==> config.mk <==
export PLATFORM = asap7
export DESIGN_NAME = framebuffer_write_port_flat
export DESIGN_NICKNAME = d
export VERILOG_FILES = /design/src/rtl/framebuffer_write_port.sv /design/src/rtl/framebuffer_write_port_if.sv /design/src/flat_wrapper.sv
export SDC_FILE = /design/constraint.sdc
export NUM_CORES = 1
export LEC_CHECK = 0
export ABC_CLOCK_PERIOD_IN_PS = 1455
export BUFFER_PORTS_ARGS = -buffer_cell BUFx2_ASAP7_75t_R
export CAP_MARGIN = 25
export CELL_PAD_IN_SITES_DETAIL_PLACEMENT = 0
export CELL_PAD_IN_SITES_GLOBAL_PLACEMENT = 1
export CORE_UTILIZATION = 30
export CORNER = WC
export CTS_CLUSTER_DIAMETER = 20
export CTS_CLUSTER_SIZE = 10
export DETAILED_ROUTE_END_ITERATION = 10
export PLACE_DENSITY = 0.61
export SYNTH_ARGS = -nofsm -noshare
export SYNTH_HDL_FRONTEND = slang
export SYNTH_SLANG_ARGS = --single-unit
==> constraint.sdc <==
# times in ps, capacitances in fF
create_clock -name clk -period 1455 [get_ports clk]
set_clock_uncertainty 20 [all_clocks]
set_input_delay 145.5 -clock clk [delete_from_list [all_inputs] [get_ports clk]]
set_output_delay 145.5 -clock clk [all_outputs]
set_load 1 [all_outputs]
==> src/rtl/framebuffer_write_port.sv <==
// Framebuffer write port: toggle-signalled byte write requests are range-checked,
// linearised to a byte address and queued for the framebuffer.
package params;
  localparam int unsigned BYTES_PER_PIXEL = 2;
  localparam int unsigned PIXEL_WIDTH     = 64;
  localparam int unsigned PIXEL_HEIGHT    = 32;
endpackage

package types;
  localparam int unsigned ROW_W = 16;
  localparam int unsigned COL_W = 16;
  typedef logic [ROW_W-1:0] row_addr_t;
  typedef logic [COL_W-1:0] col_addr_t;
endpackage

package calc;
  // At least one select bit so single-byte pixels still have a legal port.
  function automatic int unsigned num_pixelcolorselect_bits(input int unsigned bpp);
    return (bpp <= 1) ? 1 : $clog2(bpp);
  endfunction
endpackage

module framebuffer_write_port #(
  parameter int unsigned  BYTES_PER_PIXEL = params::BYTES_PER_PIXEL,
  parameter int unsigned  PIXEL_WIDTH     = params::PIXEL_WIDTH,
  parameter int unsigned  PIXEL_HEIGHT    = params::PIXEL_HEIGHT,
  parameter int unsigned  FIFO_DEPTH      = 4,
  localparam int unsigned ADDR_W = $clog2(PIXEL_HEIGHT * PIXEL_WIDTH * BYTES_PER_PIXEL),
  localparam int unsigned PSEL_W = calc::num_pixelcolorselect_bits(BYTES_PER_PIXEL)
) (
  input  logic                     clk,
  input  logic                     reset,
  input  types::row_addr_t         row,
  input  types::col_addr_t         column,
  input  logic [PSEL_W-1:0]        pixel,
  input  logic [7:0]               data_in,
  input  logic                     ram_write_enable,
  input  logic                     ram_access_start,
  input  logic                     clear_errors,
  framebuffer_write_port_if.master fb,
  output logic                     overflow,
  output logic                     range_error,
  output logic [15:0]              write_count
);

  localparam int unsigned PTR_W = $clog2(FIFO_DEPTH);
  localparam int unsigned CNT_W = $clog2(FIFO_DEPTH + 1);

  logic              tog_q;
  logic [PTR_W-1:0]  wr_ptr;
  logic [PTR_W-1:0]  rd_ptr;
  logic [CNT_W-1:0]  count;
  logic [ADDR_W-1:0] addr_mem [FIFO_DEPTH];
  logic [7:0]        data_mem [FIFO_DEPTH];

  logic              req_c;
  logic              in_range_c;
  logic              full_c;
  logic              pop_c;
  logic              push_c;
  logic              ovf_set_c;
  logic              rng_set_c;
  logic [ADDR_W-1:0] addr_c;

  // Request decode, address linearisation and queue control.
  always_comb begin
    req_c      = (ram_access_start != tog_q) && ram_write_enable;
    in_range_c = (32'(row) < PIXEL_HEIGHT) && (32'(column) < PIXEL_WIDTH) &&
                 (32'(pixel) < BYTES_PER_PIXEL);
    addr_c     = ADDR_W'((32'(row) * PIXEL_WIDTH + 32'(column)) * BYTES_PER_PIXEL +
                         32'(pixel));
    full_c     = (count == CNT_W'(FIFO_DEPTH));
    pop_c      = (count != '0) && fb.out_ready;
    // A pop frees a slot on the same edge, so a full queue may still accept.
    push_c     = req_c && in_range_c && (!full_c || pop_c);
    ovf_set_c  = req_c && in_range_c && full_c && !pop_c;
    rng_set_c  = req_c && !in_range_c;
  end

  assign fb.out_valid = (count != '0);
  assign fb.out_addr  = addr_mem[rd_ptr];
  assign fb.out_data  = data_mem[rd_ptr];

  // Queue storage carries no reset; it is only observed while out_valid is high.
  always_ff @(posedge clk) begin
    if (push_c) begin
      addr_mem[wr_ptr] <= addr_c;
      data_mem[wr_ptr] <= data_in;
    end
  end

  always_ff @(posedge clk or posedge reset) begin
    if (reset) begin
      tog_q       <= 1'b0;
      wr_ptr      <= '0;
      rd_ptr      <= '0;
      count       <= '0;
      overflow    <= 1'b0;
      range_error <= 1'b0;
      write_count <= '0;
    end else begin
      tog_q <= ram_access_start;
      if (push_c) wr_ptr <= wr_ptr + PTR_W'(1);
      if (pop_c) begin
        rd_ptr      <= rd_ptr + PTR_W'(1);
        write_count <= write_count + 16'(1);
      end
      case ({push_c, pop_c})
        2'b10:   count <= count + CNT_W'(1);
        2'b01:   count <= count - CNT_W'(1);
        default: count <= count;
      endcase
      // A new error in the same cycle as a clear leaves the flag set.
      overflow    <= ovf_set_c | (overflow & ~clear_errors);
      range_error <= rng_set_c | (range_error & ~clear_errors);
    end
  end

endmodule
==> src/rtl/framebuffer_write_port_if.sv <==
// Output stream of the framebuffer write port: queue head and its accept handshake.
interface framebuffer_write_port_if #(
  parameter int unsigned ADDR_W = 12
);
  logic              out_valid;
  logic              out_ready;
  logic [ADDR_W-1:0] out_addr;
  logic [7:0]        out_data;

  modport master (output out_valid, output out_addr, output out_data, input out_ready);
  modport slave  (input out_valid, input out_addr, input out_data, output out_ready);
endinterface

==> src/flat_wrapper.sv <==
// flat-port wrapper written by rule: the top's interface ports become plain ports
module framebuffer_write_port_flat 
#(
  parameter int unsigned  BYTES_PER_PIXEL = params::BYTES_PER_PIXEL,
  parameter int unsigned  PIXEL_WIDTH     = params::PIXEL_WIDTH,
  parameter int unsigned  PIXEL_HEIGHT    = params::PIXEL_HEIGHT,
  parameter int unsigned  FIFO_DEPTH      = 4,
  localparam int unsigned ADDR_W = $clog2(PIXEL_HEIGHT * PIXEL_WIDTH * BYTES_PER_PIXEL),
  localparam int unsigned PSEL_W = calc::num_pixelcolorselect_bits(BYTES_PER_PIXEL)
)
  (clk, reset, row, column, pixel, data_in, ram_write_enable, ram_access_start, clear_errors, overflow, range_error, write_count, fb_out_valid, fb_out_addr, fb_out_data, fb_out_ready);
  framebuffer_write_port_if fb_i ();
  input  logic clk;
  input  logic reset;
  input  types::row_addr_t row;
  input  types::col_addr_t column;
  input  logic [PSEL_W-1:0] pixel;
  input  logic [7:0] data_in;
  input  logic ram_write_enable;
  input  logic ram_access_start;
  input  logic clear_errors;
  output logic overflow;
  output logic range_error;
  output logic [15:0] write_count;
  output wire logic [$bits(fb_i.out_valid)-1:0] fb_out_valid;
  output wire logic [$bits(fb_i.out_addr)-1:0] fb_out_addr;
  output wire logic [$bits(fb_i.out_data)-1:0] fb_out_data;
  input wire logic [$bits(fb_i.out_ready)-1:0] fb_out_ready;
  assign fb_out_valid = fb_i.out_valid;
  assign fb_out_addr = fb_i.out_addr;
  assign fb_out_data = fb_i.out_data;
  assign fb_i.out_ready = fb_out_ready;
  framebuffer_write_port #(.BYTES_PER_PIXEL(BYTES_PER_PIXEL), .PIXEL_WIDTH(PIXEL_WIDTH), .PIXEL_HEIGHT(PIXEL_HEIGHT), .FIFO_DEPTH(FIFO_DEPTH)) u_core (.clk(clk), .reset(reset), .row(row), .column(column), .pixel(pixel), .data_in(data_in), .ram_write_enable(ram_write_enable), .ram_access_start(ram_access_start), .clear_errors(clear_errors), .fb(fb_i), .overflow(overflow), .range_error(range_error), .write_count(write_count));
endmodule
==> asap7_excerpts/config.mk <==
# Some lines of asap7/config.mk
# The design's config.mk overrides what is set with ?=.
export DONT_USE_CELLS          = *x1p*_ASAP7* *xp*_ASAP7*
export DONT_USE_CELLS          += SDF* ICG*
export MIN_ROUTING_LAYER       ?= M2
export MIN_CLK_ROUTING_LAYER   ?= M4
export MAX_ROUTING_LAYER       ?= M7
==> asap7_excerpts/tech.lef <==
# Some lines of asap7/lef/asap7_tech_1x_201209.lef
LAYER M1
  TYPE ROUTING ;
  DIRECTION VERTICAL ;
  PITCH 0.036 ;
  WIDTH 0.018 ;
END M1
LAYER M2
  TYPE ROUTING ;
  DIRECTION HORIZONTAL ;
  WIDTH 0.018 ;
  PITCH 0.045 0.036 ;
END M2
LAYER M3
  TYPE ROUTING ;
  DIRECTION VERTICAL ;
  PITCH 0.036 ;
  WIDTH 0.018 ;
END M3
LAYER M4
  TYPE ROUTING ;
  DIRECTION HORIZONTAL ;
  PITCH 0.048 ;
  WIDTH 0.024 ;
END M4
LAYER M5
  TYPE ROUTING ;
  DIRECTION VERTICAL ;
  PITCH 0.048 ;
  WIDTH 0.024 ;
END M5
LAYER M6
  TYPE ROUTING ;
  DIRECTION HORIZONTAL ;
  PITCH 0.064 ;
  WIDTH 0.032 ;
END M6
LAYER M7
  TYPE ROUTING ;
  DIRECTION VERTICAL ;
  PITCH 0.064 ;
  WIDTH 0.032 ;
  TYPE ROUTING ;
  DIRECTION VERTICAL ;
END M7
# Some lines of asap7/lef/asap7sc7p5t_28_R_1x_220121a.lef
SITE asap7sc7p5t
  CLASS CORE ;
  SIZE 0.054 BY 0.270 ;
END asap7sc7p5t
==> asap7_excerpts/setRC.tcl <==
# Some lines of asap7/setRC.tcl
# kohm/um and fF/um, for estimates until the routed wires are extracted.
set_layer_rc -layer M2 -resistance 4.62311E-02 -capacitance 1.84542E-01
set_layer_rc -layer M3 -resistance 3.63251E-02 -capacitance 1.53955E-01
set_layer_rc -layer M4 -resistance 2.03083E-02 -capacitance 1.89434E-01
set_layer_rc -layer M5 -resistance 1.93005E-02 -capacitance 1.71593E-01
set_layer_rc -layer M6 -resistance 1.18619E-02 -capacitance 1.76146E-01
set_layer_rc -layer M7 -resistance 1.25311E-02 -capacitance 1.47030E-01
set_wire_rc -signal -resistance 3.23151E-02 -capacitance 1.73323E-01
set_wire_rc -clock -resistance 5.13971E-02 -capacitance 1.44549E-01
==> asap7_excerpts/cells.lib <==
/* An excerpt, not the whole library; the values are those that the flow read. Cells: for some kinds
   of gate, the type with the most total area after synthesis of run 1. It also covers part of the
   worst setup path after synthesis of run 1. Some of that path's arcs have their delay table, with
   only the index points near the path's slews and loads. Of an arc's conditions, only those that
   set its delay on the path are kept. The other tables are samples, cut to their first index
   points. All files have the units and conditions of the first. Everything else is left out. */
/* asap7/lib/NLDM/asap7sc7p5t_INVBUF_RVT_SS_nldm_220122.lib.gz */
library (asap7sc7p5t_INVBUF_RVT_SS_nldm_211120) {
  delay_model : table_lookup;
  capacitive_load_unit (1,ff);
  leakage_power_unit : "1pW";
  time_unit : "1ps";
  voltage_unit : "1V";
  nom_temperature : 100;
  nom_voltage : 0.63;
  operating_conditions (PVT_0P63V_100C) {
    process : 1;
    temperature : 100;
    voltage : 0.63;
  }
  lu_table_template (delay_template_7x7_x1) {
    variable_1 : input_net_transition;
    variable_2 : total_output_net_capacitance;
  }
  cell (BUFx6f_ASAP7_75t_R) {
    area : 0.1458;
    pin (Y) {
      direction : output;
      function : "A";
      timing () {
        related_pin : "A";
        timing_sense : positive_unate;
        timing_type : combinational;
        cell_fall (delay_template_7x7_x1) {
          index_1 ("10, 20, 40");
          index_2 ("2.88, 5.76");
          values ( \
            "25.3251, 28.6431", \
            "28.8082, 32.1925", \
            "35.6888, 39.0962" \
          );
        }
      }
    }
    pin (A) {
      direction : input;
      capacitance : 1.11924;
    }
  }
}
/* asap7/lib/NLDM/asap7sc7p5t_OA_RVT_SS_nldm_211120.lib.gz */
library (asap7sc7p5t_OA_RVT_SS_nldm_211120) {
  lu_table_template (delay_template_7x7_x1) {
    variable_1 : input_net_transition;
    variable_2 : total_output_net_capacitance;
  }
  cell (OA211x2_ASAP7_75t_R) {
    area : 0.11664;
    pin (Y) {
      direction : output;
      function : "(A1 * B * C) + (A2 * B * C)";
      timing () {
        related_pin : "B";
        timing_sense : positive_unate;
        timing_type : combinational;
        when : "(A1 * A2 * C)";
        cell_fall (delay_template_7x7_x1) {
          index_1 ("10, 20, 40");
          index_2 ("1.44, 2.88");
          values ( \
            "54.3689, 60.5942", \
            "57.5715, 63.7942", \
            "64.5959, 70.8144" \
          );
        }
      }
    }
    pin (A1) {
      direction : input;
      capacitance : 0.452518;
    }
    pin (A2) {
      direction : input;
      capacitance : 0.481403;
    }
    pin (B) {
      direction : input;
      capacitance : 0.364942;
    }
    pin (C) {
      direction : input;
      capacitance : 0.375156;
    }
  }
  cell (OA21x2_ASAP7_75t_R) {
    area : 0.10206;
    leakage_power () {
      value : 2495.68;
    }
    pin (Y) {
      direction : output;
      function : "(A1 * B) + (A2 * B)";
    }
    pin (A1) {
      direction : input;
      capacitance : 0.513005;
    }
    pin (A2) {
      direction : input;
      capacitance : 0.542924;
    }
    pin (B) {
      direction : input;
      capacitance : 0.531608;
    }
  }
}
/* asap7/lib/NLDM/asap7sc7p5t_SEQ_RVT_SS_nldm_220123.lib */
library (asap7sc7p5t_SEQ_RVT_SS_nldm_220123) {
  power_lut_template (passive_power_template_7x1) {
    variable_1 : input_transition_time;
  }
  cell (DFFHQNx1_ASAP7_75t_R) {
    area : 0.2916;
    leakage_power () {
      value : 3148.24;
    }
    pin (QN) {
      direction : output;
      function : "IQN";
    }
    pin (CLK) {
      direction : input;
      capacitance : 0.446638;
      internal_power () {
        when : "(!D * !QN)";
        fall_power (passive_power_template_7x1) {
          index_1 ("5, 10");
          values ( \
            "0.451302, 0.449199" \
          );
        }
      }
    }
    pin (D) {
      direction : input;
      capacitance : 0.524726;
    }
    ff (IQN,IQNN) {
      clocked_on : "CLK";
      next_state : "!D";
    }
  }
}
/* asap7/lib/NLDM/asap7sc7p5t_SIMPLE_RVT_SS_nldm_211120.lib.gz */
library (asap7sc7p5t_SIMPLE_RVT_SS_nldm_211120) {
  lu_table_template (delay_template_7x7_x1) {
    variable_1 : input_net_transition;
    variable_2 : total_output_net_capacitance;
  }
  power_lut_template (power_template_7x7_x1) {
    variable_1 : input_transition_time;
    variable_2 : total_output_net_capacitance;
  }
  cell (NAND2x1_ASAP7_75t_R) {
    area : 0.08748;
    leakage_power () {
      value : 1019.9;
    }
    pin (Y) {
      direction : output;
      function : "(!A) + (!B)";
      internal_power () {
        related_pin : "B";
        rise_power (power_template_7x7_x1) {
          index_1 ("5, 10");
          index_2 ("0.72, 1.44");
          values ( \
            "0.154834, 0.159677", \
            "0.148475, 0.154539" \
          );
        }
      }
    }
    pin (A) {
      direction : input;
      capacitance : 0.924899;
    }
    pin (B) {
      direction : input;
      capacitance : 0.924444;
    }
  }
  cell (OR4x1_ASAP7_75t_R) {
    area : 0.10206;
    pin (Y) {
      direction : output;
      function : "(A) + (B) + (C) + (D)";
      timing () {
        related_pin : "A";
        timing_sense : positive_unate;
        timing_type : combinational;
        cell_fall (delay_template_7x7_x1) {
          index_1 ("10, 20");
          index_2 ("0.72, 1.44, 2.88");
          values ( \
            "50.6596, 56.9817, 67.0799", \
            "52.3696, 58.6737, 68.78" \
          );
        }
      }
      timing () {
        related_pin : "D";
        timing_sense : positive_unate;
        timing_type : combinational;
        cell_fall (delay_template_7x7_x1) {
          index_1 ("5, 10");
          index_2 ("0.72, 1.44");
          values ( \
            "56.8821, 63.1783", \
            "57.9101, 64.2198" \
          );
        }
      }
    }
    pin (A) {
      direction : input;
      capacitance : 0.553988;
    }
    pin (B) {
      direction : input;
      capacitance : 0.50988;
    }
    pin (C) {
      direction : input;
      capacitance : 0.505853;
    }
    pin (D) {
      direction : input;
      capacitance : 0.524946;
    }
  }
}
### The excerpt's cells in the synthesized netlist of run 1

Cells by type
* DFFHQNx1: number 80, area of all instances 23.328 um^2
* NAND2x1: number 106, area of all instances 9.273 um^2
* OA21x2: number 82, area of all instances 8.369 um^2
* OA211x2: number 22, area of all instances 2.566 um^2
* OR4x1: number 9, area of all instances 0.919 um^2
* BUFx6f: number 2, area of all instances 0.292 um^2
* types not in the excerpt (22): number 265, area of all instances 29.758 um^2
* total: number 566, area of all instances 74.504 um^2

### Worst setup path after synthesis of run 1, arc by arc

Ideal clock, no wire load.

* path type: input to register
* arrival at the input port: 145.5 ps

Arcs
* OR4x1: arc D->Y, edge in and out fall->fall, slew at the input 0.0 ps, fanout 1, load 0.47 fF, arc delay 53.7 ps, output arrival 199.2 ps
* OR5x1: arc E->Y, edge in and out fall->fall, slew at the input 19.7 ps, fanout 1, load 1.12 fF, arc delay 77.6 ps, output arrival 276.8 ps
* BUFx6f: arc A->Y, edge in and out fall->fall, slew at the input 30.6 ps, fanout 8, load 4.50 fF, arc delay 34.4 ps, output arrival 311.1 ps
* OR4x1: arc A->Y, edge in and out fall->fall, slew at the input 15.3 ps, fanout 4, load 2.36 fF, arc delay 64.4 ps, output arrival 375.5 ps
* OR5x1: arc E->Y, edge in and out fall->fall, slew at the input 39.2 ps, fanout 1, load 0.36 fF, arc delay 73.1 ps, output arrival 448.6 ps
* OA211x2: arc B->Y, edge in and out fall->fall, slew at the input 22.7 ps, fanout 1, load 1.12 fF, arc delay 57.1 ps, output arrival 505.8 ps
* BUFx6f: arc A->Y, edge in and out fall->fall, slew at the input 22.9 ps, fanout 1, load 0.52 fF, arc delay 27.0 ps, output arrival 532.8 ps

* arrival time: 532.8 ps
* data required time: 1424.4 ps
* path slack: 891.6 ps

==> implementation parameters, run 1 <==
Parameter                              Value

Clock tree
  TritonCTS clock tree    done
  Cells resized by post-CTS repair    0
  H-tree depth reported by CTS    3
  Cts bufs inserted    9
  Clock sink count    106
  Cts hold-fix bufs    0
  Clock insertion delay at the later pin of the skew report    97 ps
  Root buffer selected by CTS    BUFx4_ASAP7_75t_R
  Maximum buffer depth of the clock tree    2
  CTS clk-pin slew, worst paths    45 ps
  Setup Buffers After CTS    0

STA
  Total count of max-transition violations in the final report    0
  RSZ-0062 raised after global routing    no
  Final worst-path setup slack    704 ps
  Actual slew at the worst max-slew pin    247 ps
  Share of the clock period used by the worst path after layout    51.6%
  Headroom to the max-slew limit    22.7%
  FMAX    1330 MHz
  Total of endpoints with negative setup slack in the final report    0
  Min Clock Period, post-route    751 ps
  Total count of hold-check failures in the final report    0
  Sum of negative setup slack    0 ps

Setup path
  Cell family contributing the most delay on the critical path    buffers and inverters
  Req. time, crit path    1290 ps
  Critical-path top delay cell    INVx1_ASAP7_75t_R
  Endpoint arrival time on the critical path    585 ps
  Total buffers and inverters traversed by the critical path    3
  Register-to-Register Setup Slack    829 ps
  Longest individual stage delay on the worst path    132 ps
  CP startpoint kind    flop
  Critical path's most frequent cell    BUFx2_ASAP7_75t_R
  Worst setup path category    flop to output port
  Maximum fanout along the worst path    21
  Cells traversed along the worst timing path    BUFx2, INVx1, OA211x2, AO21x1, BUFx2
  CP endpoint kind    output port

Run
  Max Cap Viol    0

Finish
  Fin nets    709
  Commonest cells after routing, fill and taps aside    NAND2x1_ASAP7_75t_R, BUFx2_ASAP7_75t_R, OA21x2_ASAP7_75t_R
  Total of fill cells in the finished design    1170
  Most common library cell in the layout ignoring fill and taps    NAND2x1_ASAP7_75t_R
  Layout cell share with drive strength beyond 1    37.2%
  Count of placed standard cells in the final layout, fillers left out    780
  Area growth from synthesis to layout    14.5%
  Number of inserted diodes    0

Power
  Power per cell area    2360 nW/µm²
  Peak supply drop    0.871 mV
  Total Power Consumption    0.201 mW
  Static Leakage    974 nW

Global routing
  Maximum number of pins on one net before global-route repair    83
  First-pass GRT wire length    2320 µm
  Overall Global Routing Usage    5.61%
  Vias in the first global route    4879
  Global-route congestion overflow total    0

Synthesis
  Ys async rst share    24.5%
  Sequential fraction of the synthesis area    44.5%
  Number of instances in the synthesized netlist    566
  Distinct cell type count after synthesis    28
  Number of register bits inferred by synthesis    106
  Mapped Area    74.5 µm²
  Count of warnings emitted by yosys    1
  Mean area per synthesized cell    0.132 µm²
  Synth Flop Type    DFFHQNx1_ASAP7_75t_R

Placement
  Placed cells    764
  Buffers on Ports    85
  Routability congestion estimate    0.520
  Placed wire-length estimate after detailed placement    984 µm
  Worst slack at placement    731 ps

Worst hold path
  Class of the worst hold path    input port to flop

Floorplan
  Site Rows    58
  Die footprint    315 µm²
  Core area    246 µm²
  Total I/O pin count    86
  Effective utilization at floorplan    30.3%
  Horizontal extent of the die    17.8 µm
  Die height    17.8 µm

Detailed routing
  Drt first pass iters    4
  Vias    4902
  Routed wl M3    673 µm
  DRC violation count after routing    0
  DR WL M4    83 µm
  Initial DRC count    105
  Per-cell routed wire length    1.83 µm
  Total length of routed wires    1430 µm
  Ratio of routed vias to standard cells    6.28
  M2 routed wirelength after detailed routing    611 µm
  Number of antenna-violating nets in the routed design    0

Outcome
  Status    finished clean
-- metrics by stage --
stage                     hold slack (ps)  util [%]  area [µm²]
after floorplan                      75.5         -        75.6
after global placement               77.3      33.7        82.9
after detailed placement             77.0      33.7        82.9
after CTS                            23.6      34.7        85.3
after global routing                 19.7      34.7        85.3
final                                28.8      34.7        85.3
-- state kept, by name (all words and copies together), names as in the netlist --
signal,count
u_core.rd_ptr,2
u_core.data_mem,32
u_core.overflow,1
u_core.write_count,16
u_core.tog_q,1
u_core.range_error,1
u_core.count,3
u_core.wr_ptr,2
u_core.addr_mem,48
-- final timing paths --
check | start | end | depth (start not counted)
max in group asynchronous | reset | u_core.tog_q | 3
hold reg to reg | u_core.data_mem[3][5] | u_core.data_mem[3][5] | 2
setup / recovery | u_core.rd_ptr[1] | fb_out_addr[0] | 5
min in group asynchronous | reset | u_core.write_count[15] | 3
hold / removal | ram_access_start | u_core.tog_q | 1
setup reg to reg | u_core.tog_q | u_core.data_mem[3][3] | 6
-- per-layer routing --
metal | share of wire (%) | vias up | global-route usage, %
M1 | - | 1990 | -
M2 | 43 | 2660 | 12.6
M3 | 47 | 197 | 11.0
M4 | 5.8 | 55 | 1.70
M5 | 4.1 | 0 | 2.18
M6 | 0 | 0 | 0
M7 | 0 | - | 0
-- cells by family after synthesis --
logic type | synth area share, %
buf+inv | 8.02
fa+ha+maj | 0.822
compound gates | 20.7
other cells | 0.0587
xor+xnor | 4.74
simple gates | 21.1
flops | 44.5
-- area by class of cell --
cell class                 count  area, µm²  area share [%]
clock buffer                  13       2.11            2.48
clock inverter                 3      0.262           0.308
inverter                      73       3.19            3.74
multi-input combinational    351       35.3            41.4
sequential                   106       33.2            38.9
tap                          116       3.38            3.96
tie                           26       1.14            1.33
timing repair buffer          92       6.75            7.91
-- where the power goes --
group          switching [mW]  internal [mW]  total (mW)
Clock                  0.0228         0.0236      0.0465
Combinational          0.0362         0.0410      0.0778
Sequential            0.00473         0.0717      0.0767
-- cells in the mapped netlist, types with 6 or more instances --
master	instances	area share [%]
BUFx3_ASAP7_75t_R	6	0.70
XNOR2x2_ASAP7_75t_R	19	4.1
AO21x1_ASAP7_75t_R	42	4.9
DFFASRHQNx1_ASAP7_75t_R	26	13
OR3x1_ASAP7_75t_R	9	1.1
NAND2x1_ASAP7_75t_R	106	12
OR5x1_ASAP7_75t_R	7	1.1
INVx1_ASAP7_75t_R	73	4.3
OR4x1_ASAP7_75t_R	9	1.2
BUFx2_ASAP7_75t_R	27	2.6
OA211x2_ASAP7_75t_R	22	3.4
OA21x2_ASAP7_75t_R	82	11
NOR2x1_ASAP7_75t_R	25	2.9
DFFHQNx1_ASAP7_75t_R	80	31
Note: power is estimated with default switching activity, not from simulation.
==> run 2: changes to the inputs <==
- ABC_CLOCK_PERIOD_IN_PS: 1455 -> 640
- PLACE_DENSITY: 0.61 -> 0.63
- clock period: 1455 -> 640 ps (I/O delays scaled with it)
==> implementation parameters, run 2 (synthesis gave the netlist of run 1 again) <==
Parameter                              Value

Finish
  Area growth from synthesis to layout    17.9%
  Total of fill cells in the finished design    1231
  Design area    87.8 µm²
  Most flops, register    u_core.addr_mem
  Number of inserted diodes    0
  Fin nets    744
  Leading registers by flop count    u_core.addr_mem x48, u_core.data_mem x32, u_core.write_count x16
  Core utilization of the finished layout    35.7%
  Commonest cells after routing, fill and taps aside    BUFx2_ASAP7_75t_R, NAND2x1_ASAP7_75t_R, OA21x2_ASAP7_75t_R
  Layout cell share with drive strength beyond 1    40.5%
  Flip-flop count of the largest register after layout    48
  Most common library cell in the layout ignoring fill and taps    BUFx2_ASAP7_75t_R

Setup path
  Endpoint arrival time on the critical path    496 ps
  CP startpoint kind    flop
  Req. time, crit path    556 ps
  Register-to-Register Setup Slack    86 ps
  Worst R2R End    u_core.addr_mem[0][1]
  CP endpoint kind    output port
  R2r startpoint    u_core.tog_q
  Maximum fanout along the worst path    56
  Worst setup path startpoint    u_core.rd_ptr[0]
  Worst-case reg-to-reg path depth    6
  Worst setup path category    flop to output port

Global routing
  Global-route congestion overflow total    0
  First-pass GRT wire length    2260 µm
  Maximum number of pins on one net before global-route repair    57
  Vias in the first global route    4842
  Overall Global Routing Usage    5.49%

Floorplan
  Core area    246 µm²
  Horizontal extent of the die    17.8 µm
  Die footprint    315 µm²
  Site Rows    58
  Die height    17.8 µm
  Total I/O pin count    86
  Effective utilization at floorplan    30.3%

STA
  RSZ-0062 raised after global routing    no
  Sum of negative setup slack    0 ps
  Headroom to the max-slew limit    19.1%
  Total count of hold-check failures in the final report    0
  Final-layout worst hold slack    1.61 ps
  Share of the clock period used by the worst path after layout    90.6%
  Total of endpoints with negative setup slack in the final report    0
  Actual slew at the worst max-slew pin    259 ps
  FMAX    1720 MHz
  Min Clock Period, post-route    580 ps
  Total count of max-transition violations in the final report    0

Detailed routing
  Drt first pass iters    2
  Per-cell routed wire length    1.71 µm
  Initial DRC count    73
  Vias    5031
  DRC violation count after routing    0
  Total length of routed wires    1400 µm
  Ratio of routed vias to standard cells    6.17
  Number of antenna-violating nets in the routed design    0

Placement
  Placed wire-length estimate after detailed placement    973 µm
  Buffers on Ports    85
  Routability congestion estimate    0.517
  Standard cell area after detailed placement    83.4 µm²

Worst hold path
  Class of the worst hold path    input port to async pin

Power
  Internal Dissipation    0.295 mW
  Total Power Consumption    0.446 mW
  Switching share of power    33.5%
  Static Leakage    1010 nW
  Part of the total power dissipated in sequential elements    38.8%
  Peak supply drop    1.49 mV
  Power per cell area    5070 nW/µm²
  Combinational group share of total power    40.4%
  Clk pwr share    20.7%
  Net switching component of the power    0.149 mW

Clock tree
  Clock sink count    106
  H-tree depth reported by CTS    3
  Cts bufs inserted    9
  Setup Buffers After CTS    0
  Root buffer selected by CTS    BUFx4_ASAP7_75t_R
  Clock insertion delay at the later pin of the skew report    99 ps
  Maximum buffer depth of the clock tree    2
  TritonCTS clock tree    done
  CTS clk-pin slew, worst paths    50 ps
  Cells resized by post-CTS repair    0

Run
  Max Cap Viol    0

Outcome
  Status    finished clean
[run 2: final cells by class]
class	instances	area, µm²	area share [%]
Clock buffer	10	1.36	1.54
Clock inverter	6	0.787	0.897
Inverter	73	3.21	3.65
Multi-Input combinational cell	351	35.3	40.2
Sequential cell	106	33.2	37.8
Tap cell	116	3.38	3.85
Tie cell	26	1.14	1.30
Timing Repair Buffer	127	9.46	10.8
[run 2: how the worst max path moves through the flow]
stage | cells after the start | to | slack (ps)
finish | 5 | fb_out_data[5] | 60
global route | 5 | fb_out_data[7] | 31
CTS | 5 | fb_out_addr[8] | 54
detailed placement | 7 | u_core.data_mem[0][0] | 77
global placement | 7 | u_core.data_mem[0][4] | 83
floorplan | 6 | u_core.write_count[13] | 123
[run 2: what timing repair did]
item	in CTS	in global routing
endpoints found under the hold margin	89	23
hold buffers	23	8
endpoints found under the setup margin	0	0
[run 2: worst max-delay path, cell delays in order, from the launching register on]
cell and delay (ps):
DFFASRHQNx1_ASAP7_75t_R 95, BUFx3_ASAP7_75t_R 123, NOR2x1_ASAP7_75t_R 56, AO21x1_ASAP7_75t_R 42, AO21x1_ASAP7_75t_R 32, BUFx2_ASAP7_75t_R 31
[run 2: power groups by stage]
stage | logic (mW) | registers, mW | clock network, mW
4_1_cts | 0.184 | 0.173 | 0.0945
2_1_floorplan | 0.130 | 0.179 | 0
5_1_grt | 0.193 | 0.174 | 0.0993
3_3_place_gp | 0.180 | 0.179 | 0
3_5_place_dp | 0.181 | 0.179 | 0
6_report | 0.180 | 0.173 | 0.0924
[run 2: metrics by stage]
step	std cells	worst slack, ps
after floorplan	591	123
after global placement	768	83.1
after detailed placement	768	77.5
after CTS	807	54.3
after global routing	815	31.2
final	815	60.1
[run 2: per-layer routing]
layer,vias up,part of all wire (%),GRT usage (%),wire length (µm)
M1,2060,-,-,-
M2,2738,42,12.0,584
M4,60,6.4,1.89,90
M6,0,0,0,0
M5,0,3.6,2.08,50
M3,173,48,10.9,670
M7,-,0,0,0
==> run 3: changes to the inputs <==
- CORE_UTILIZATION: 30 -> 41
- PLACE_DENSITY: 0.63 -> 0.8
==> implementation parameters, run 3 (synthesis gave the netlist of run 1 again) <==
Parameter                              Value

Clock tree
  Clock sink count    106
  CTS clk-pin slew, worst paths    42 ps
  Maximum buffer depth of the clock tree    2
  Setup Buffers After CTS    0
  Cts hold-fix bufs    21
  H-tree depth reported by CTS    3
  Root buffer selected by CTS    BUFx4_ASAP7_75t_R
  Clock insertion delay at the later pin of the skew report    95 ps
  TritonCTS clock tree    done
  Cells resized by post-CTS repair    0
  Cts bufs inserted    9

Power
  Power per cell area    4950 nW/µm²
  Peak supply drop    1.79 mV
  Static Leakage    979 nW
  Total Power Consumption    0.424 mW

Global routing
  GR peak layer    M2
  M4 global-route usage    2.32%
  Global-route congestion overflow total    0
  Overall Global Routing Usage    6.81%
  Vias in the first global route    4945
  M2 usage    14.4%
  First-pass GRT wire length    2170 µm
  M3 routing resource usage after global routing    13.8%
  Maximum number of pins on one net before global-route repair    65

Detailed routing
  M2 routed wirelength after detailed routing    520 µm
  DRC violation count after routing    0
  DR WL M4    88 µm
  Per-cell routed wire length    1.66 µm
  Vias    4980
  Routed wl M3    638 µm
  Initial DRC count    157
  Total length of routed wires    1310 µm
  Drt first pass iters    4
  Number of antenna-violating nets in the routed design    0
  Ratio of routed vias to standard cells    6.34

Floorplan
  Core area    178 µm²
  Site Rows    49
  Die height    15.5 µm
  Total I/O pin count    86
  Horizontal extent of the die    15.5 µm
  Effective utilization at floorplan    41.9%
  Die footprint    240 µm²

STA
  Share of the clock period used by the worst path after layout    86.5%
  Headroom to the max-slew limit    33.8%
  Total of endpoints with negative setup slack in the final report    0
  RSZ-0062 raised after global routing    no
  Sum of negative setup slack    0 ps
  Total count of max-transition violations in the final report    0
  FMAX    1810 MHz
  Actual slew at the worst max-slew pin    212 ps
  Min Clock Period, post-route    553 ps
  Total count of hold-check failures in the final report    0

Setup path
  Timing endpoint of the critical path    fb_out_addr[11]
  Maximum fanout along the worst path    64
  Endpoint arrival time on the critical path    469 ps
  R2r startpoint    u_core.count[1]
  Worst setup path category    flop to output port
  Req. time, crit path    556 ps
  Worst R2R End    u_core.write_count[13]
  Worst-case reg-to-reg path depth    5
  Register-to-Register Setup Slack    89 ps
  CP endpoint kind    output port
  CP startpoint kind    flop
  Worst setup path startpoint    u_core.rd_ptr[0]

Finish
  Flip-flop count of the largest register after layout    48
  Number of inserted diodes    0
  Total of fill cells in the finished design    938
  Most flops, register    u_core.addr_mem
  Count of placed standard cells in the final layout, fillers left out    785
  Area growth from synthesis to layout    15.0%
  Commonest cells after routing, fill and taps aside    BUFx2_ASAP7_75t_R, NAND2x1_ASAP7_75t_R, OA21x2_ASAP7_75t_R
  Leading registers by flop count    u_core.addr_mem x48, u_core.data_mem x32, u_core.write_count x16
  Layout cell share with drive strength beyond 1    39.2%
  Fin nets    733
  Most common library cell in the layout ignoring fill and taps    BUFx2_ASAP7_75t_R

Placement
  Placed wire-length estimate after detailed placement    897 µm
  Buffers on Ports    85
  Routability congestion estimate    0.528
  Placed cells    748

Run
  Max Cap Viol    0

Worst hold path
  Class of the worst hold path    input port to async pin

Outcome
  Status    finished clean
-- run 3: layout make-up --
| cell class | instances | area (µm²) | area share (%) |
|---|---|---|---|
| clock inverters | 3 | 0.190 | 0.221 |
| tie cells | 26 | 1.14 | 1.33 |
| multi-input cells | 351 | 35.3 | 41.2 |
| repair buffers | 116 | 8.62 | 10.1 |
| inverters | 73 | 3.19 | 3.73 |
| clock buffers | 12 | 1.22 | 1.43 |
| flip-flops and latches | 106 | 33.2 | 38.7 |
| well taps | 98 | 2.86 | 3.33 |
-- run 3: metal layers --
layer  part of all wire (%)  vias to the layer above
M7                        0                        -
M6                        0                        0
M5                      4.4                        0
M4                      6.7                       57
M3                       49                      193
M2                       40                     2693
M1                        -                     2037
-- run 3: stage by stage --
step                      setup slack (ps)  hold WS, ps  area (µm²)  util [%]
after CTS                             90.8         3.84        85.6      48.1
after global routing                  62.4         3.81        85.7      48.2
after detailed placement              92.6         58.4        82.7      46.5
after floorplan                        123         25.1        75.6         -
after global placement                97.3         58.1        82.7      46.5
final                                 86.5         7.94        85.7      48.2
-- run 3: where the power goes --
group          total, mW  switching [mW]  internal (mW)
logic              0.177          0.0823         0.0943
clock network     0.0735          0.0467         0.0268
registers          0.173         0.00988          0.163
total              0.424           0.139          0.284
-- run 3: worst min path at each step --
| stage | to | slack [ps] |
|---|---|---|
| final | u_core.write_count[5] | 8 |
| after CTS | u_core.range_error | 4 |
| after detailed placement | u_core.tog_q | 58 |
| after floorplan | u_core.tog_q | 25 |
| after global routing | u_core.addr_mem[2][5] | 4 |
| after global placement | u_core.tog_q | 58 |
-- run 3: critical path, stage by stage, from the launching register on --
cell and delay, ps:
DFFASRHQNx1_ASAP7_75t_R 94, BUFx5_ASAP7_75t_R 91, NAND2x1_ASAP7_75t_R 28, OA211x2_ASAP7_75t_R 58
AO21x1_ASAP7_75t_R 39, BUFx2_ASAP7_75t_R 33
